## src/rtl/uart_pkg.sv

```systemverilog
`default_nettype none
// +--------------------------------------------------------------------+
// | uart_pkg - shared state encoding, parity codes and divider helper  |
// | Rev 1.0                                                            |
// +--------------------------------------------------------------------+
package uart_pkg;

    typedef enum logic [2:0] {
        ST_IDLE   = 3'd0,
        ST_START  = 3'd1,
        ST_DATA   = 3'd2,
        ST_PARITY = 3'd3,
        ST_STOP   = 3'd4
    } rx_state_t;

    localparam int PAR_NONE = 0;
    localparam int PAR_ODD  = 1;
    localparam int PAR_EVEN = 2;

    // Clocks per oversample tick, floored; never below one clock.
    function automatic int calc_div(input int clk_hz, input int baud, input int os);
        int d;
        d = clk_hz / (baud * os);
        return (d < 1) ? 1 : d;
    endfunction

endpackage
`default_nettype wire

```

## src/rtl/uart_rx_fifo.sv

```systemverilog
`default_nettype none
// +--------------------------------------------------------------------+
// | uart_rx_fifo - small register FIFO; push on full is taken only     |
// | when a pop happens in the same cycle.  Rev 1.0                     |
// +--------------------------------------------------------------------+
module uart_rx_fifo #(
    parameter int WIDTH = 11,
    parameter int DEPTH = 4
) (
    input  logic             clk_i,
    input  logic             rst_ni,
    input  logic             push,
    input  logic [WIDTH-1:0] wdata,
    input  logic             pop,
    output logic [WIDTH-1:0] rdata,
    output logic             full,
    output logic             empty
);
    localparam int AW = $clog2(DEPTH);
    localparam logic [AW:0] FULL_CNT = (AW+1)'(DEPTH);

    logic [WIDTH-1:0] mem [DEPTH];
    logic [AW-1:0]    wr_ptr;
    logic [AW-1:0]    rd_ptr;
    logic [AW:0]      count;
    logic             do_push;
    logic             do_pop;

    assign empty   = (count == '0);
    assign full    = (count == FULL_CNT);
    assign do_pop  = pop && !empty;
    assign do_push = push && (!full || do_pop);
    assign rdata   = mem[rd_ptr];

    always_ff @(posedge clk_i or negedge rst_ni) begin
        if (!rst_ni) begin
            wr_ptr <= '0;
            rd_ptr <= '0;
            count  <= '0;
            for (int i = 0; i < DEPTH; i++) begin
                mem[i] <= '0;
            end
        end else begin
            if (do_push) begin
                mem[wr_ptr] <= wdata;
                wr_ptr      <= wr_ptr + 1'b1;
            end
            if (do_pop) begin
                rd_ptr <= rd_ptr + 1'b1;
            end
            case ({do_push, do_pop})
                2'b10:   count <= count + 1'b1;
                2'b01:   count <= count - 1'b1;
                default: count <= count;
            endcase
        end
    end

endmodule
`default_nettype wire

```

## src/rtl/uart_rx_param.sv

```systemverilog
`default_nettype none
// +--------------------------------------------------------------------+
// | uart_rx_param - configurable oversampled UART receiver with FIFO.  |
// | Optional UART_RX_MAJORITY_EN: 2-of-3 majority bit decision.        |
// | Rev 1.0                                                            |
// +--------------------------------------------------------------------+
module uart_rx_param
    import uart_pkg::*;
#(
    parameter int CLK_HZ     = 50_000_000,
    parameter int BAUD       = 115_200,
    parameter int OVERSAMPLE = 16,
    parameter int DATA_BITS  = 8,
    parameter int PARITY     = 0,
    parameter int STOP_BITS  = 1,
    parameter int FIFO_DEPTH = 4
) (
    input  logic                 clk_i,
    input  logic                 rst_ni,
    input  logic                 rx_i,
    output logic [DATA_BITS-1:0] data_o,
    output logic                 parity_err_o,
    output logic                 frame_err_o,
    output logic                 break_o,
    output logic                 valid_o,
    input  logic                 ready_i,
    output logic                 overrun_o,
    output logic                 busy_o
);
    localparam int DIV = calc_div(CLK_HZ, BAUD, OVERSAMPLE);
    localparam int DW  = $clog2(DIV) + 1;
    localparam int SW  = $clog2(OVERSAMPLE);
    localparam int BW  = $clog2(DATA_BITS);
    localparam int EW  = DATA_BITS + 3;
`ifdef UART_RX_MAJORITY_EN
    localparam int DECIDE_AT = OVERSAMPLE / 2;
`else
    localparam int DECIDE_AT = OVERSAMPLE / 2 - 1;
`endif
    localparam logic [DW-1:0] DIV_LAST   = DW'(DIV - 1);
    localparam logic [SW-1:0] DECIDE_CNT = SW'(DECIDE_AT);
    localparam logic [SW-1:0] LAST_CNT   = SW'(OVERSAMPLE - 1);
    localparam logic [BW-1:0] LAST_BIT   = BW'(DATA_BITS - 1);
    localparam logic          LAST_STOP  = 1'(STOP_BITS - 1);

    rx_state_t            state, state_next;
    logic                 rx_meta, rx_sync, rx_prev, fall;
    logic [DW-1:0]        div_cnt;
    logic [SW-1:0]        samp_cnt;
    logic                 tick, decide, bit_end, bit_val;
    logic [DATA_BITS-1:0] shift_reg;
    logic [BW-1:0]        bit_idx;
    logic                 stop_idx, last_stop;
    logic                 frame_err, parity_err, brk;
    logic                 frame_err_now, brk_now;
    logic [EW-1:0]        entry, head;
    logic                 push, pop, full, empty, overrun;

    always_ff @(posedge clk_i or negedge rst_ni) begin
        if (!rst_ni) begin
            rx_meta <= 1'b1;
            rx_sync <= 1'b1;
            rx_prev <= 1'b1;
        end else begin
            rx_meta <= rx_i;
            rx_sync <= rx_meta;
            rx_prev <= rx_sync;
        end
    end

    assign fall      = rx_prev & ~rx_sync;
    assign tick      = (state != ST_IDLE) && (div_cnt == DIV_LAST);
    assign decide    = tick && (samp_cnt == DECIDE_CNT);
    assign bit_end   = tick && (samp_cnt == LAST_CNT);
    assign last_stop = (stop_idx == LAST_STOP);

`ifdef UART_RX_MAJORITY_EN
    logic [1:0] early;

    always_ff @(posedge clk_i or negedge rst_ni) begin
        if (!rst_ni) begin
            early <= 2'b11;
        end else if (tick && (samp_cnt == SW'(OVERSAMPLE/2 - 2) ||
                              samp_cnt == SW'(OVERSAMPLE/2 - 1))) begin
            early <= {early[0], rx_sync};
        end
    end

    assign bit_val = (early[1] & early[0]) | (early[1] & rx_sync) | (early[0] & rx_sync);
`else
    assign bit_val = rx_sync;
`endif

    // Stop-bit results merge into the entry combinationally so the push needs no extra tick.
    assign frame_err_now = frame_err | ~bit_val;
    assign brk_now       = (stop_idx == 1'b0) ? ((shift_reg == '0) & ~bit_val) : brk;
    assign entry         = {brk_now, frame_err_now, parity_err, shift_reg};

    always_ff @(posedge clk_i or negedge rst_ni) begin
        if (!rst_ni) begin
            state <= ST_IDLE;
        end else begin
            state <= state_next;
        end
    end

    always_comb begin
        state_next = state;
        case (state)
            ST_IDLE:   if (fall) state_next = ST_START;
            ST_START: begin
                if (decide && bit_val) state_next = ST_IDLE;
                else if (bit_end)      state_next = ST_DATA;
            end
            ST_DATA: begin
                if (bit_end && (bit_idx == LAST_BIT))
                    state_next = (PARITY != PAR_NONE) ? ST_PARITY : ST_STOP;
            end
            ST_PARITY: if (bit_end) state_next = ST_STOP;
            ST_STOP:   if (decide && last_stop) state_next = ST_IDLE;
            default:   state_next = ST_IDLE;
        endcase
    end

    always_comb begin
        busy_o = (state != ST_IDLE);
        push   = (state == ST_STOP) && decide && last_stop;
    end

    always_ff @(posedge clk_i or negedge rst_ni) begin
        if (!rst_ni) begin
            div_cnt    <= '0;
            samp_cnt   <= '0;
            shift_reg  <= '0;
            bit_idx    <= '0;
            stop_idx   <= 1'b0;
            frame_err  <= 1'b0;
            parity_err <= 1'b0;
            brk        <= 1'b0;
        end else if (state == ST_IDLE) begin
            div_cnt    <= '0;
            samp_cnt   <= '0;
            shift_reg  <= '0;
            bit_idx    <= '0;
            stop_idx   <= 1'b0;
            frame_err  <= 1'b0;
            parity_err <= 1'b0;
            brk        <= 1'b0;
        end else begin
            div_cnt <= tick ? '0 : div_cnt + 1'b1;
            if (tick) begin
                samp_cnt <= bit_end ? '0 : samp_cnt + 1'b1;
            end
            if (decide) begin
                case (state)
                    ST_DATA:   shift_reg  <= {bit_val, shift_reg[DATA_BITS-1:1]};
                    ST_PARITY: parity_err <= (((^shift_reg) ^ bit_val) != (PARITY == PAR_ODD));
                    ST_STOP: begin
                        frame_err <= frame_err_now;
                        brk       <= brk_now;
                    end
                    default: ;
                endcase
            end
            if (bit_end) begin
                if ((state == ST_DATA) && (bit_idx != LAST_BIT)) bit_idx <= bit_idx + 1'b1;
                if (state == ST_STOP) stop_idx <= 1'b1;
            end
        end
    end

    assign valid_o = !empty;
    assign pop     = valid_o && ready_i;

    always_ff @(posedge clk_i or negedge rst_ni) begin
        if (!rst_ni) begin
            overrun <= 1'b0;
        end else begin
            overrun <= push && full && !pop;
        end
    end

    assign overrun_o = overrun;

    uart_rx_fifo #(
        .WIDTH (EW),
        .DEPTH (FIFO_DEPTH)
    ) u_fifo (
        .clk_i  (clk_i),
        .rst_ni (rst_ni),
        .push   (push),
        .wdata  (entry),
        .pop    (pop),
        .rdata  (head),
        .full   (full),
        .empty  (empty)
    );

    assign {break_o, frame_err_o, parity_err_o, data_o} = head;

endmodule
`default_nettype wire

```

## config.mk

```make
export PLATFORM = ihp-sg13g2
export DESIGN_NAME = uart_rx_param
export DESIGN_NICKNAME = d
export VERILOG_FILES = /design/src/rtl/uart_pkg.sv /design/src/rtl/uart_rx_fifo.sv /design/src/rtl/uart_rx_param.sv
export SDC_FILE = /design/constraint.sdc
export NUM_CORES = 1
export LEC_CHECK = 0
export ABC_CLOCK_PERIOD_IN_PS = 1400
export BUFFER_PORTS_ARGS = -buffer_cell sg13g2_buf_2
export CAP_MARGIN = 20
export CELL_PAD_IN_SITES_DETAIL_PLACEMENT = 1
export CELL_PAD_IN_SITES_GLOBAL_PLACEMENT = 1
export CORE_AREA = 18 18 143 146
export CTS_BUF_LIST = sg13g2_buf_2
export DETAILED_ROUTE_END_ITERATION = 12
export DIE_AREA = 0 0 161 164
export PLACE_DENSITY_LB_ADDON = 0.08
export SLEW_MARGIN = 10
export SYNTH_ARGS = -nofsm -noshare
export SYNTH_HDL_FRONTEND = slang
export SYNTH_HIERARCHICAL = 1
export SYNTH_SLANG_ARGS = --single-unit
```

## constraint.sdc

```tcl
create_clock -name clk_i -period 1.4 [get_ports clk_i]
set_input_delay 0.21 -clock clk_i [delete_from_list [all_inputs] [get_ports clk_i]]
set_output_delay 0.21 -clock clk_i [all_outputs]
set_load 0.1 [all_outputs]
```

## Word-level counts from Yosys, hierarchy flattened

Index checks and enable logic that the tools add are counted.

- $lt $le $gt $ge: 3
- Equality and inequality tests: 17
- Bitwise gates (word level): 8
- Add/subtract/negate cells: 7
- Reduce and logical (&&, ||, !) cells: 38
- Mux-type cells: 38

Operator list:

| cell | number |
|---|---|
| $bwmux W44 | 1 |
| $mux W11 | 3 |
| $mux W3 | 9 |
| $mux W8 | 3 |
| $bmux W11 S2 | 1 |
| $demux W11 S2 | 1 |
| $reduce_bool A2 Y1 | 8 |
| $logic_and A1 B1 Y1 | 15 |
| $pmux W3 S5 | 1 |
| $mux W1 | 13 |
| $mux W4 | 3 |
| $mux W6 | 2 |
| $reduce_and A2 Y1 | 5 |
| $eq A3 B3 Y1 const B | 3 |
| $logic_not A8 Y1 | 1 |
| $ne A2 B2 Y1 const B | 4 |
| $reduce_xor A8 Y1 | 1 |
| $add A3 B1 Y3 const B | 2 |
| $add A6 B1 Y6 const B | 1 |
| $eq A3 B2 Y1 const B | 2 |
| $eq A6 B5 Y1 const B | 1 |
| $ge A3 B3 Y1 const B | 2 |
| $logic_not A3 Y1 | 2 |
| $ne A3 B3 Y1 const B | 2 |
| other kinds (19) | 25 |

- Register bits: 83
- Word-level logic and storage cells: 131
- Input bits: 4
- Output and inout port bits: 14

## Longest topological paths before layout

Gate-level depths: netlist (run 1).

- Depth after elaboration: 8
- Mapped depth: 9
- Depth with buffers taken out: 8

## Hierarchy

Netlist (run 1), hierarchy kept.

By module, submodules not included:

| module | area an instance (um^2) | instances | seq. area each (um^2) | cells each |
|---|---|---|---|---|
| uart_rx_fifo | 4256.5 | 1 | 2498.4 | 154 |
| uart_rx_param | 2877.6 | 1 | 1567.6 | 171 |

## Worst setup path before layout (run 1)

No wires, ideal clock.

- Path type: reg2reg
- From: reg div_cnt[0]
- To: reg u_fifo/mem[24] (netlist bit)
- Period minus slack after synthesis: 1.532 ns
- Required time: 1.278 ns
- Cell stages (with the launch flop): 10
- Setup time: 0.122 ns
- Slack: -0.132 ns
- Arrival: 1.410 ns
- Path buffers: 1
- Cell sequence: dfrbpq_1 > nand2b_2 > nor3_1 > nand4_1 > nor3_2 > nand2_1 > a21oi_2 > nor2b_2 > buf_8 > mux2_1

- Word-level cells in the longest chain between the ends: 6

Ends and longest elaborated chain:

| element | RTL line | RTL |
|---|---|---|
| start, declared | uart_rx_param.sv:48 | `logic [DW-1:0] div_cnt;` |
| start signal, assigned | uart_rx_param.sv:150 | `div_cnt <= tick ? '0 : div_cnt + 1'b1;` |
| $eq A6 B5 Y1 | uart_rx_param.sv:72 | `assign tick = (state != ST_IDLE) && (div_cnt == DIV_LAST);` |
| $logic_and A1 B1 Y1 | uart_rx_param.sv:72 |  |
| $logic_and A1 B1 Y1 | uart_rx_param.sv:73 | `assign decide = tick && (samp_cnt == DECIDE_CNT);` |
| $logic_and A1 B1 Y1 (2 in a row) | uart_rx_param.sv:127 | `push = (state == ST_STOP) && decide && last_stop;` |
| via push | uart_rx_param.sv:57 | `logic push, pop, full, empty, overrun;` |
| $logic_and A1 B1 Y1 | uart_rx_fifo.sv:32 | `assign do_push = push && (!full \|\| do_pop);` |
| end signal, assigned by index | uart_rx_fifo.sv:45 | `mem[wr_ptr] <= wdata;` |
| end, declared | uart_rx_fifo.sv:22 | `logic [WIDTH-1:0] mem [DEPTH];` |

The timed path passes the listed nets, and every way through them passes these cells.
A chain may end at the register's enable or synchronous reset.

## Worst setup path after layout (run 1)

- From: reg div_cnt[2]
- To: reg u_fifo/mem[28] (netlist bit)

Same word-level chain as after synthesis.

==> metrics.cfg, run 1 <==
[cts]
clock_tree.htree_level_count = 4
clock-sinks = 83
tritoncts.num_buffers = 17
cts-root-to-sink-buffers = 2
tritoncts = done
insertion_delay_ps = 340
clock_tree.root_cell = sg13g2_buf_2
cts.clk_slew.worst_paths_ps = 70

[global_routing]
maximum_number_of_pins_on_one_net_before_global_route_repair = 17
grt_first_pass_wirelength_um = 18600
grt_antenna_before_repair = 0
globalRouteOverflowTotal = 0
track_usage_pct = 6.25
grt_pass1_vias = 2885

[floorplan]
tapcell.inserted = 0
die_h_um = 164
die_w_um = 161
start_util_pct = 46.0
core.rowCount = 33
dieArea_sq_um = 26400
placeableCoreArea_sq_um = 15500
io_pins = 18

[timing]
relSlewSlack_pct = 90.3
report.final.slew_viol_count = 0
hold_violations = 0
skew_ps = 12.6
fanout_violations = 1
setup_viol_count_final = 0
worst-slew-pin-transition_ps = 242
timing.hold.ws_ps = 110
postLayoutSetupSlackWorst_ps = 11.5
final_clock_period_utilization_by_the_worst_path_pct = 99.2
period_needed_ps = 1390
fmaxAchievable_mhz = 720
grt_setup_unrepaired = true

[worst_setup_path]
crit_path_launch_type = register
critical_path.most_common_cell = sg13g2_nor3_2
slowest_stage = sg13g2_dfrbpq_1
critical_path.endpoint_type = register
critical_path_cell_list = nand2b_2 > nor3_2 > nand4_1 > nor3_2 > nand2_1 > a21oi_2 > nor2b_2 > buf_8 > mux2_1
worstReg2RegStart = div_cnt[2]
crit_path_max_fanout = 8
critical_path.startpoint = div_cnt[2]
timing.critical_path.arrival_ps = 1610
worstSetupPathType = register to register
critical_path.max_stage_delay_ps = 190
timing.critical_path.required_ps = 1620

[logic_synthesis]
synthesis.yosys.warnings = 4
synth-seq-cells = 83
gate_count_of_the_mapped_netlist = 325
netlist-cell-type-count = 36
synth.cell_area_sq_um = 7130
synth_seq_area_share_pct = 57.0
synth.avg_cell_area_sq_um = 22.0
synth_nets = 329

[routing]
avgViaCountPerCell = 5.99
totalWireLength_um = 11700
detailedRoute.firstIterationViolations = 106
wl_per_cell_um = 26.6
first_pass_iters = 4
postRouteAntennaNets = 0
drc_violation_count_after_routing = 0
vias = 2622

[layout]
final_layout_size_suffix_gt1_share_pct = 16.9
num-fill-cells = 968
final-instance-count-excl-fill = 438
area.sequential_sq_um = 4070
multi_input_comb_area_sq_um = 2820
finish.net_count = 431
antennaDiodeCount = 0
area_delta_synth_final_pct = 15.0
largest_reg_flops = 44

[power]
cellPowerDensity_nw_per_um2 = 616
ir_drop_mv = 6.13
combPwrFrac_pct = 17.5
power.share.sequential_pct = 66.7
pwr-share-clk_pct = 15.8
p_leak_nw = 464
cellInternalPower_mw = 4.10
total_switching_power_mw = 0.947
netSwitchingFraction_pct = 18.8

[place]
post-place-cells = 389
final_wtd_congestion = 0.448
dp_hpwl_um = 8370
detailedPlace.worstSlack_ps = -1.74
io_buffer_count = 17

[hold_path]
hold_path.class = input port to async pin

[outcome]
run_status = finished with violations
violations_in_the_final_reports = fanout limit

[flow_run]
maxCapViolCount = 0

## layer usage
layer	up-vias	routed length, um	global-route usage, %	part of all wire (%)
Metal5	-	0	0	0
Metal4	0	78	0	0.67
Metal3	14	4780	9.30	41
Metal2	1180	6790	16.7	58
Metal1	1428	-	-	-
## path summary, 6_finish.rpt
check	cells past startpoint	to	slack [ps]
worst max-delay path	9	u_fifo/mem[28]	10
min in group clk_i	0	bit_val	210
worst max register to register	9	u_fifo/mem[28]	10
worst min register to register	0	bit_val	210
max in group asynchronous	5	div_cnt[5]	670
worst min-delay path	1	u_fifo/count[2]	110
## cell type report
type	count	share of cell area, %
sequential	83	49.7
multi-input combinational	211	34.4
timing repair buffer	95	11.9
clock buffer	17	1.88
inverter	19	1.26
clock inverter	13	0.863
## synthesized netlist by cell type
cell / count / area share (%)
sg13g2_nor4_2: 2 / 0.61
sg13g2_inv_1: 19 / 1.4
sg13g2_buf_4: 2 / 0.41
sg13g2_buf_2: 2 / 0.25
sg13g2_and4_2: 1 / 0.23
sg13g2_nand2_2: 2 / 0.31
sg13g2_nor2b_1: 7 / 0.89
sg13g2_nor2_1: 21 / 2.1
sg13g2_xnor2_1: 12 / 2.4
sg13g2_nor3_2: 1 / 0.23
sg13g2_nand2b_1: 5 / 0.64
sg13g2_nor2_2: 1 / 0.15
sg13g2_mux4_1: 11 / 5.9
sg13g2_nand3_1: 11 / 1.4
sg13g2_buf_1: 4 / 0.41
sg13g2_dfrbpq_1: 83 / 57
sg13g2_a22oi_1: 3 / 0.46
sg13g2_and3_1: 2 / 0.36
sg13g2_o21ai_1: 17 / 2.2
sg13g2_a21oi_1: 10 / 1.3
sg13g2_mux2_1: 44 / 11
sg13g2_nand4_1: 5 / 0.76
sg13g2_mux2_2: 1 / 0.28
sg13g2_nor3_1: 4 / 0.51
sg13g2_nor2b_2: 2 / 0.36
sg13g2_a21oi_2: 2 / 0.41
sg13g2_and2_2: 1 / 0.15
sg13g2_or2_1: 2 / 0.25
sg13g2_nand2_1: 22 / 2.2
sg13g2_xor2_1: 8 / 1.6
sg13g2_and2_1: 6 / 0.76
sg13g2_nand2b_2: 2 / 0.41
sg13g2_or4_1: 1 / 0.20
sg13g2_and4_1: 2 / 0.41
sg13g2_nor4_1: 3 / 0.46
sg13g2_buf_8: 4 / 1.3
## cell usage in the layout (no fill, tap or decap), drive strengths merged, types with 7 or more instances in the layout
| cell | count |
|---|---|
| a21oi | 12 |
| and2 | 7 |
| buf | 111 |
| dfrbpq | 83 |
| inv | 32 |
| mux2 | 45 |
| mux4 | 11 |
| nand2 | 24 |
| nand2b | 7 |
| nand3 | 11 |
| nor2 | 22 |
| nor2b | 9 |
| o21ai | 17 |
| xnor2 | 12 |
| xor2 | 8 |
## worst max-delay path, delay by kind of cell, from the launching register on
kind,cells,cell delay (ps)
simple gates,6,720
flops,1,190
mux,1,160
buf+inv,1,120
compound gates,1,90
## through the flow
| stage | power, mW | utilization, % | instance area, sq um | setup TNS, ps |
|---|---|---|---|---|
| 6_report | 5.05 | 52.9 | 8200 | 0 |
| 5_1_grt | 5.24 | 52.9 | 8200 | -3340 |
| 4_1_cts | 5.04 | 51.7 | 8010 | -73.5 |
| 3_5_place_dp | 4.27 | 49.6 | 7690 | -1.74 |
| 3_3_place_gp | 4.26 | 49.5 | 7670 | 0 |
| 2_1_floorplan | 4.05 | - | 7140 | -133 |
## power groups by stage
stage | registers (mW) | clock network [mW] | logic [mW]
global placement | 3.44 | 0 | 0.821
global route | 3.37 | 0.917 | 0.948
detailed placement | 3.44 | 0 | 0.829
finish | 3.37 | 0.798 | 0.882
floorplan | 3.42 | 0 | 0.631
CTS | 3.38 | 0.825 | 0.834
## repair_timing
item                       CTS  global route
pin swaps                    3             3
hold buffers                 1             0
setup buffers                4            14
setup endpoints to repair   28            56
hold endpoints to repair     1             0
resized for setup           12            17
## kinds of logic after synthesis
kind of cell              share of synthesized area [%]
muxes                                              17.3
and+or+nand+nor                                    13.5
buffers and inverters                              3.84
AOI/OAI and AO/OA                                  4.30
DFF                                                57.0
xor gates and xnor gates                           4.07
Note: power is estimated with default switching activity, not from simulation.
==> run 2, diff against run 1 <==
--- a/config.mk
+++ b/config.mk
@@ -5,15 +5,16 @@
 export SDC_FILE = /design/constraint.sdc
 export NUM_CORES = 1
 export LEC_CHECK = 0
-export ABC_CLOCK_PERIOD_IN_PS = 1400
+export ABC_CLOCK_PERIOD_IN_PS = 1700
 export BUFFER_PORTS_ARGS = -buffer_cell sg13g2_buf_2
 export CAP_MARGIN = 20
 export CELL_PAD_IN_SITES_DETAIL_PLACEMENT = 1
 export CELL_PAD_IN_SITES_GLOBAL_PLACEMENT = 1
-export CORE_AREA = 18 18 143 146
+export CORE_AREA = 18 18 139 142
 export CTS_BUF_LIST = sg13g2_buf_2
+export CTS_CLUSTER_SIZE = 5
 export DETAILED_ROUTE_END_ITERATION = 12
-export DIE_AREA = 0 0 161 164
+export DIE_AREA = 0 0 157 160
 export PLACE_DENSITY_LB_ADDON = 0.08
 export SLEW_MARGIN = 10
 export SYNTH_ARGS = -nofsm -noshare
==> constraint.sdc (replaced) <==
create_clock -name clk_i -period 1.7 [get_ports clk_i]
set_input_delay 0.255 -clock clk_i [delete_from_list [all_inputs] [get_ports clk_i]]
set_output_delay 0.255 -clock clk_i [all_outputs]
set_load 0.1 [all_outputs]
==> run 2 against run 1 <==
Compared with the run above:
- the flow still finishes with violations (fanout limit)
- critical path depth unchanged
- highest routed layer unchanged
- global-route usage up 0.19 points
- sequential power down 17%
- register-to-register slack better by 130 ps
==> metrics.cfg, run 2 (synthesis gave the netlist of run 1 again) <==
[timing]
period_needed_ps = 1550  ; +166 ps
postLayoutSetupSlackWorst_ps = 146  ; +134 ps
final_clock_period_utilization_by_the_worst_path_pct = 91.4  ; -7.7 points
setup_viol_count_final = 0  ; unchanged
hold_violations = 0  ; unchanged
relSlewSlack_pct = 88.5  ; -1.8 points
grt_setup_unrepaired = false
skew_ps = 17.7  ; +5.07 ps
fanout_violations = 1  ; unchanged
worst-slew-pin-transition_ps = 288  ; +45.8 ps
report.final.slew_viol_count = 0  ; unchanged
setup_tns_ps = 0  ; unchanged
fmaxAchievable_mhz = 643  ; -11%

[place]
detailedPlace.worstSlack_ps = 68.2  ; +69.9 ps
dp_hpwl_um = 8050  ; -3.8%
io_buffer_count = 17  ; unchanged
final_wtd_congestion = 0.449  ; +0.27%
post-place-cells = 364  ; -6.4%

[routing]
wl_per_cell_um = 27.9  ; +4.8%
detailroute.wirelength.metal4_um = 49  ; -37%
avgViaCountPerCell = 6.42  ; +7.3%
first_pass_iters = 4  ; unchanged
vias = 2549  ; -2.8%
metal3_length_um = 4770  ; about the same
drc_violation_count_after_routing = 0  ; unchanged
metal2_length_um = 6240  ; -8.2%
postRouteAntennaNets = 0  ; unchanged
totalWireLength_um = 11100  ; -5.0%
detailedRoute.firstIterationViolations = 108  ; +1.9%

[power]
ir_drop_mv = 17.1  ; +180%
p_leak_nw = 436  ; -6.1%
total_power_consumption_of_the_routed_design_mw = 4.06  ; -20%
cellPowerDensity_nw_per_um2 = 529  ; -14%

[global_routing]
globalRouteOverflowTotal = 0  ; unchanged
grt.busiest_layer = Metal2
use_metal3_pct = 10.2  ; +0.86 points
track_usage_pct = 6.44  ; +0.19 points
grt_first_pass_wirelength_um = 18300  ; -1.7%
grt_pass1_vias = 2826  ; -2.0%
maximum_number_of_pins_on_one_net_before_global_route_repair = 17  ; unchanged
gr_util_metal2_pct = 16.1  ; -0.54 points
grt_antenna_before_repair = 0  ; unchanged
grt_util_metal4_pct = 0  ; unchanged

[worst_setup_path]
timing.critical_path.arrival_ps = 1780  ; +170 ps
crit_path_launch_type = register
reg2reg_depth = 9  ; unchanged
timing.critical_path.required_ps = 1930  ; +310 ps
critical_path.endpoint_type = register
worstSetupPathType = register to register
crit_path_max_fanout = 8  ; unchanged

[cts]
cts.clk_slew.worst_paths_ps = 70  ; about the same
tritoncts = done
clock-sinks = 83  ; unchanged
tritoncts.num_buffers = 17  ; unchanged
insertion_delay_ps = 350  ; about the same
cts-root-to-sink-buffers = 2  ; unchanged
clock_tree.root_cell = sg13g2_buf_2
clock_tree.htree_level_count = 4  ; unchanged

[floorplan]
tapcell.inserted = 0  ; unchanged
die_w_um = 157  ; -2.5%
dieArea_sq_um = 25100  ; -4.9%
placeableCoreArea_sq_um = 14600  ; -6.0%
die_h_um = 160  ; -2.4%
start_util_pct = 49.0  ; +2.9 points
core.rowCount = 32  ; -3.0%
io_pins = 18  ; unchanged

[hold_path]
worst_hold_path.num_cells = 0
hold_path.class = register to register

[layout]
final_layout_size_suffix_gt1_share_pct = 14.6  ; -2.3 points
antennaDiodeCount = 0  ; unchanged
largest_reg_flops = 44  ; unchanged
mostFrequentLayoutCells = sg13g2_dfrbpq_1, sg13g2_mux2_1, sg13g2_buf_2
finish.net_count = 390  ; -9.5%
final-instance-count-excl-fill = 397  ; -9.4%
layout.cells.most_common = sg13g2_dfrbpq_1
area_delta_synth_final_pct = 7.68

[outcome]
violations_in_the_final_reports = fanout limit
run_status = finished with violations

[flow_run]
maxCapViolCount = 0  ; unchanged

-- run 2: final cells by class --
class	instances	area [sq um]
clock inverter	13	70.8
multi-input combinational	211	2800
sequential	83	4070
clock buffer	17	154
fill	888	6890
inverter	19	103
timing repair buffer	54	484
-- run 2: per-stage QoR --
stage | hold slack, ps | utilization [%] | area (sq um)
floorplan | 184 | - | 7130
global placement | 188 | 50.9 | 7420
detailed placement | 192 | 50.9 | 7420
CTS | 3.85 | 52.4 | 7640
global route | 222 | 52.7 | 7680
finish | 207 | 52.7 | 7680
-- run 2: final timing paths --
path / slack, ps / end / start
max: 150 / u_fifo/mem[24] / div_cnt[0]
min: 210 / bit_val / rx_meta
max reg2reg: 150 / u_fifo/mem[24] / div_cnt[0]
min reg2reg: 210 / bit_val / rx_meta
max in group asynchronous: 1090 / u_fifo/mem[22] / rst_ni
min in group asynchronous: 280 / u_fifo/mem[31] / rst_ni
-- run 2: critical path, cell delays in order (launching register included) --
cell and delay (ps):
sg13g2_dfrbpq_1 230, sg13g2_nand2b_2 160, sg13g2_nor3_2 120, sg13g2_nand4_1 150, sg13g2_nor3_2 110, sg13g2_nand2_1 80, sg13g2_a21oi_2 100, sg13g2_nor2b_2 170
sg13g2_buf_4 160, sg13g2_mux2_1 170
-- run 2: report_power, final --
group          internal [mW]  switching [mW]
logic                  0.361           0.228
registers               2.73          0.0853
clock network          0.218           0.445
-- run 2: metal layers --
layer / share of wire (%) / up-vias
Metal4: 0.44 / 0
Metal2: 56 / 1192
Metal3: 43 / 12
Metal5: 0 / -
Metal1: - / 1345
-- run 2: timing repair --
item	in CTS	in global routing
setup endpoints to repair	0	18
hold endpoints to repair	0	1
resized for setup	0	3
hold buffers	0	1
setup buffers	0	2
==> run 3, diff against run 2 <==
==> constraint.sdc (replaced) <==
create_clock -name clk_i -period 1.7 [get_ports clk_i]
set_input_delay 0.085 -clock clk_i [delete_from_list [all_inputs] [get_ports clk_i]]
set_output_delay 0.085 -clock clk_i [all_outputs]
set_load 0.1 [all_outputs]
==> run 3 against run 2 <==
Compared with the run above:
- the run still ends with fanout limit unresolved
- clock skew is 4.4 ps lower
- first-iteration DRC count decreased by 10%
- non-clock buffer count decreased by 2
- worst setup slack better by 31 ps
- register-to-register slack improved by 30 ps
- largest cell class unchanged
- final cell count shrank 0.50%
- critical path type unchanged
- clock power fell by 2%
==> metrics.cfg, run 3 (synthesis gave the netlist of run 1 again) <==
[power]
pwr-share-clk_pct = 16.1  ; -0.2 points
power.share.sequential_pct = 69.1  ; about the same
combPwrFrac_pct = 14.8  ; +0.3 points
total_power_consumption_of_the_routed_design_mw = 4.05  ; -0.29%
total_switching_power_mw = 0.744  ; -1.8%
cellInternalPower_mw = 3.31  ; about the same
ir_drop_mv = 5.04  ; -71%
cellPowerDensity_nw_per_um2 = 527  ; -0.39%
p_leak_nw = 434  ; -0.42%
netSwitchingFraction_pct = 18.4  ; -0.29 points

[floorplan]
die_w_um = 157  ; unchanged
tapcell.inserted = 0  ; unchanged
die_h_um = 160  ; unchanged
dieArea_sq_um = 25100  ; unchanged
core.rowCount = 32  ; unchanged
placeableCoreArea_sq_um = 14600  ; unchanged
io_pins = 18  ; unchanged
start_util_pct = 49.0  ; unchanged

[global_routing]
grt_pass1_vias = 2819  ; -0.25%
grt_antenna_before_repair = 0  ; unchanged
globalRouteOverflowTotal = 0  ; unchanged
grt_first_pass_wirelength_um = 18000  ; -1.5%
maximum_number_of_pins_on_one_net_before_global_route_repair = 17  ; unchanged
track_usage_pct = 6.32  ; -0.11 points

[routing]
postRouteAntennaNets = 0  ; unchanged
drc_violation_count_after_routing = 0  ; unchanged
detailroute.wirelength.metal4_um = 43  ; -12%
wl_per_cell_um = 27.2  ; -2.5%
detailedRoute.firstIterationViolations = 97  ; -10%
metal3_length_um = 4580  ; -4.0%
metal2_length_um = 6110  ; -2.1%
vias = 2492  ; -2.2%
avgViaCountPerCell = 6.31  ; -1.7%
totalWireLength_um = 10700  ; -3.0%
first_pass_iters = 5  ; +1

[cts]
tritoncts = done
clock_tree.root_cell = sg13g2_buf_2
clock_tree.htree_level_count = 4  ; unchanged
cts.clk_slew.worst_paths_ps = 70  ; about the same
clock-sinks = 83  ; unchanged
tritoncts.num_buffers = 17  ; unchanged
insertion_delay_ps = 340  ; about the same
cts-root-to-sink-buffers = 2  ; unchanged
postCtsSetupBuffers = 0  ; unchanged

[worst_setup_path]
critical_path.endpoint_type = register
critical_path_cell_list = nand2b_2 > nor3_2 > nand4_1 > nor3_2 > buf_1 > and4_2 > buf_8 > mux2_1
slowest_stage = sg13g2_and4_2
crit_path_max_fanout = 8  ; unchanged
critical_path.most_common_cell = sg13g2_nor3_2
timing.critical_path.arrival_ps = 1740  ; -40 ps
timing.critical_path.required_ps = 1920  ; about the same
timing.critical_path.max_delay_family = simple AND/OR/NAND/NOR gates
worstSetupPathType = register to register
crit_path_launch_type = register
cp.buffers_inverters = 2  ; +1
critical_path.max_stage_delay_ps = 240  ; about the same

[timing]
setup_tns_ps = 0  ; unchanged
worst-slew-pin-transition_ps = 275  ; -13.2 ps
timing.hold.ws_ps = 138  ; -69.5 ps
relSlewSlack_pct = 89.0  ; +0.53 points
report.final.slew_viol_count = 0  ; unchanged
fmaxAchievable_mhz = 656  ; +2.0%
period_needed_ps = 1520  ; -30.6 ps
hold_violations = 0  ; unchanged
final_clock_period_utilization_by_the_worst_path_pct = 89.6  ; -1.8 points
setup_viol_count_final = 0  ; unchanged
fanout_violations = 1  ; unchanged
skew_ps = 13.3  ; -4.41 ps
grt_setup_unrepaired = false

[outcome]
violations_in_the_final_reports = fanout limit
run_status = finished with violations

[layout]
final_layout_size_suffix_gt1_share_pct = 14.4  ; -0.18 points
area_delta_synth_final_pct = 7.78  ; about the same
antennaDiodeCount = 0  ; unchanged
layout.cells.most_common = sg13g2_dfrbpq_1
final-instance-count-excl-fill = 395  ; -0.50%
mostFrequentLayoutCells = sg13g2_dfrbpq_1, sg13g2_mux2_1, sg13g2_buf_2
largest_reg_flops = 44  ; unchanged
num-fill-cells = 895  ; +0.79%
finish.net_count = 388  ; -0.51%
postLayoutCoreUtil_pct = 52.8  ; about the same

[place]
io_buffer_count = 17  ; unchanged
final_wtd_congestion = 0.449  ; about the same
dp_hpwl_um = 7880  ; -2.1%
post-place-cells = 363  ; -0.27%

[flow_run]
maxCapViolCount = 0  ; unchanged

[hold_path]
hold_path.class = input port to register

[run 3: cell count changes in the layout (fill, tap and decap cells not counted), sizes merged]
cell	previous run	this run
buf	70	67
dlygate4sd3	1	2
[run 3: tightest hold or removal path, delay by kind of cell]
family,cells,cell delay [ps]
xor gates and xnor gates,1,50
and+or+nand+nor,2,160
AOI/OAI and AO/OA,1,90
buffers and inverters,1,50
[run 3: cell type report]
cell class                      instances  area (sq um)  share of cell area (%)
Clock buffer                           17           154                    2.01
Sequential cell                        83          4070                    52.9
Inverter                               19           103                    1.34
Multi-Input combinational cell        211          2800                    36.4
Clock inverter                         13          70.8                   0.920
Timing Repair Buffer                   52           494                    6.42
[run 3: final timing paths]
kind	from	end	slack (ps)	depth (start not counted)
setup / recovery	div_cnt[2]	u_fifo/mem[13]	180	8
hold / removal	ready_i	u_fifo/wr_ptr[1]	140	5
setup reg to reg	div_cnt[2]	u_fifo/mem[13]	180	8
hold reg to reg	rx_meta	bit_val	200	0
max in group asynchronous	rst_ni	u_fifo/mem[41]	810	4
min in group asynchronous	rst_ni	u_fifo/count[0]	360	2
[run 3: layer usage]
metal	global-route usage, %	part of all wire [%]
Metal2	15.8	57
Metal3	9.99	43
Metal4	0	0.40
Metal5	0	0
[run 3: power by group through the flow]
stage / clock network, mW / registers (mW) / logic (mW)
global route: 0.759 / 2.80 / 0.639
finish: 0.653 / 2.80 / 0.600
floorplan: 0 / 2.82 / 0.517
global placement: 0 / 2.85 / 0.593
CTS: 0.674 / 2.80 / 0.606
detailed placement: 0 / 2.85 / 0.602
[run 3: stage by stage]
stage	setup slack, ps	area [sq um]
after floorplan	168	7130
after global placement	146	7420
after detailed placement	117	7420
after CTS	80.9	7670
after global routing	7.32	7690
final	176	7690
[run 3: timing repair]
| item | 4_1_cts | 5_1_grt |
|---|---|---|
| endpoints found under the hold margin | 5 | 0 |
| resized for setup | 0 | 3 |
| setup endpoints to repair | 0 | 32 |
| hold buffers | 2 | 0 |
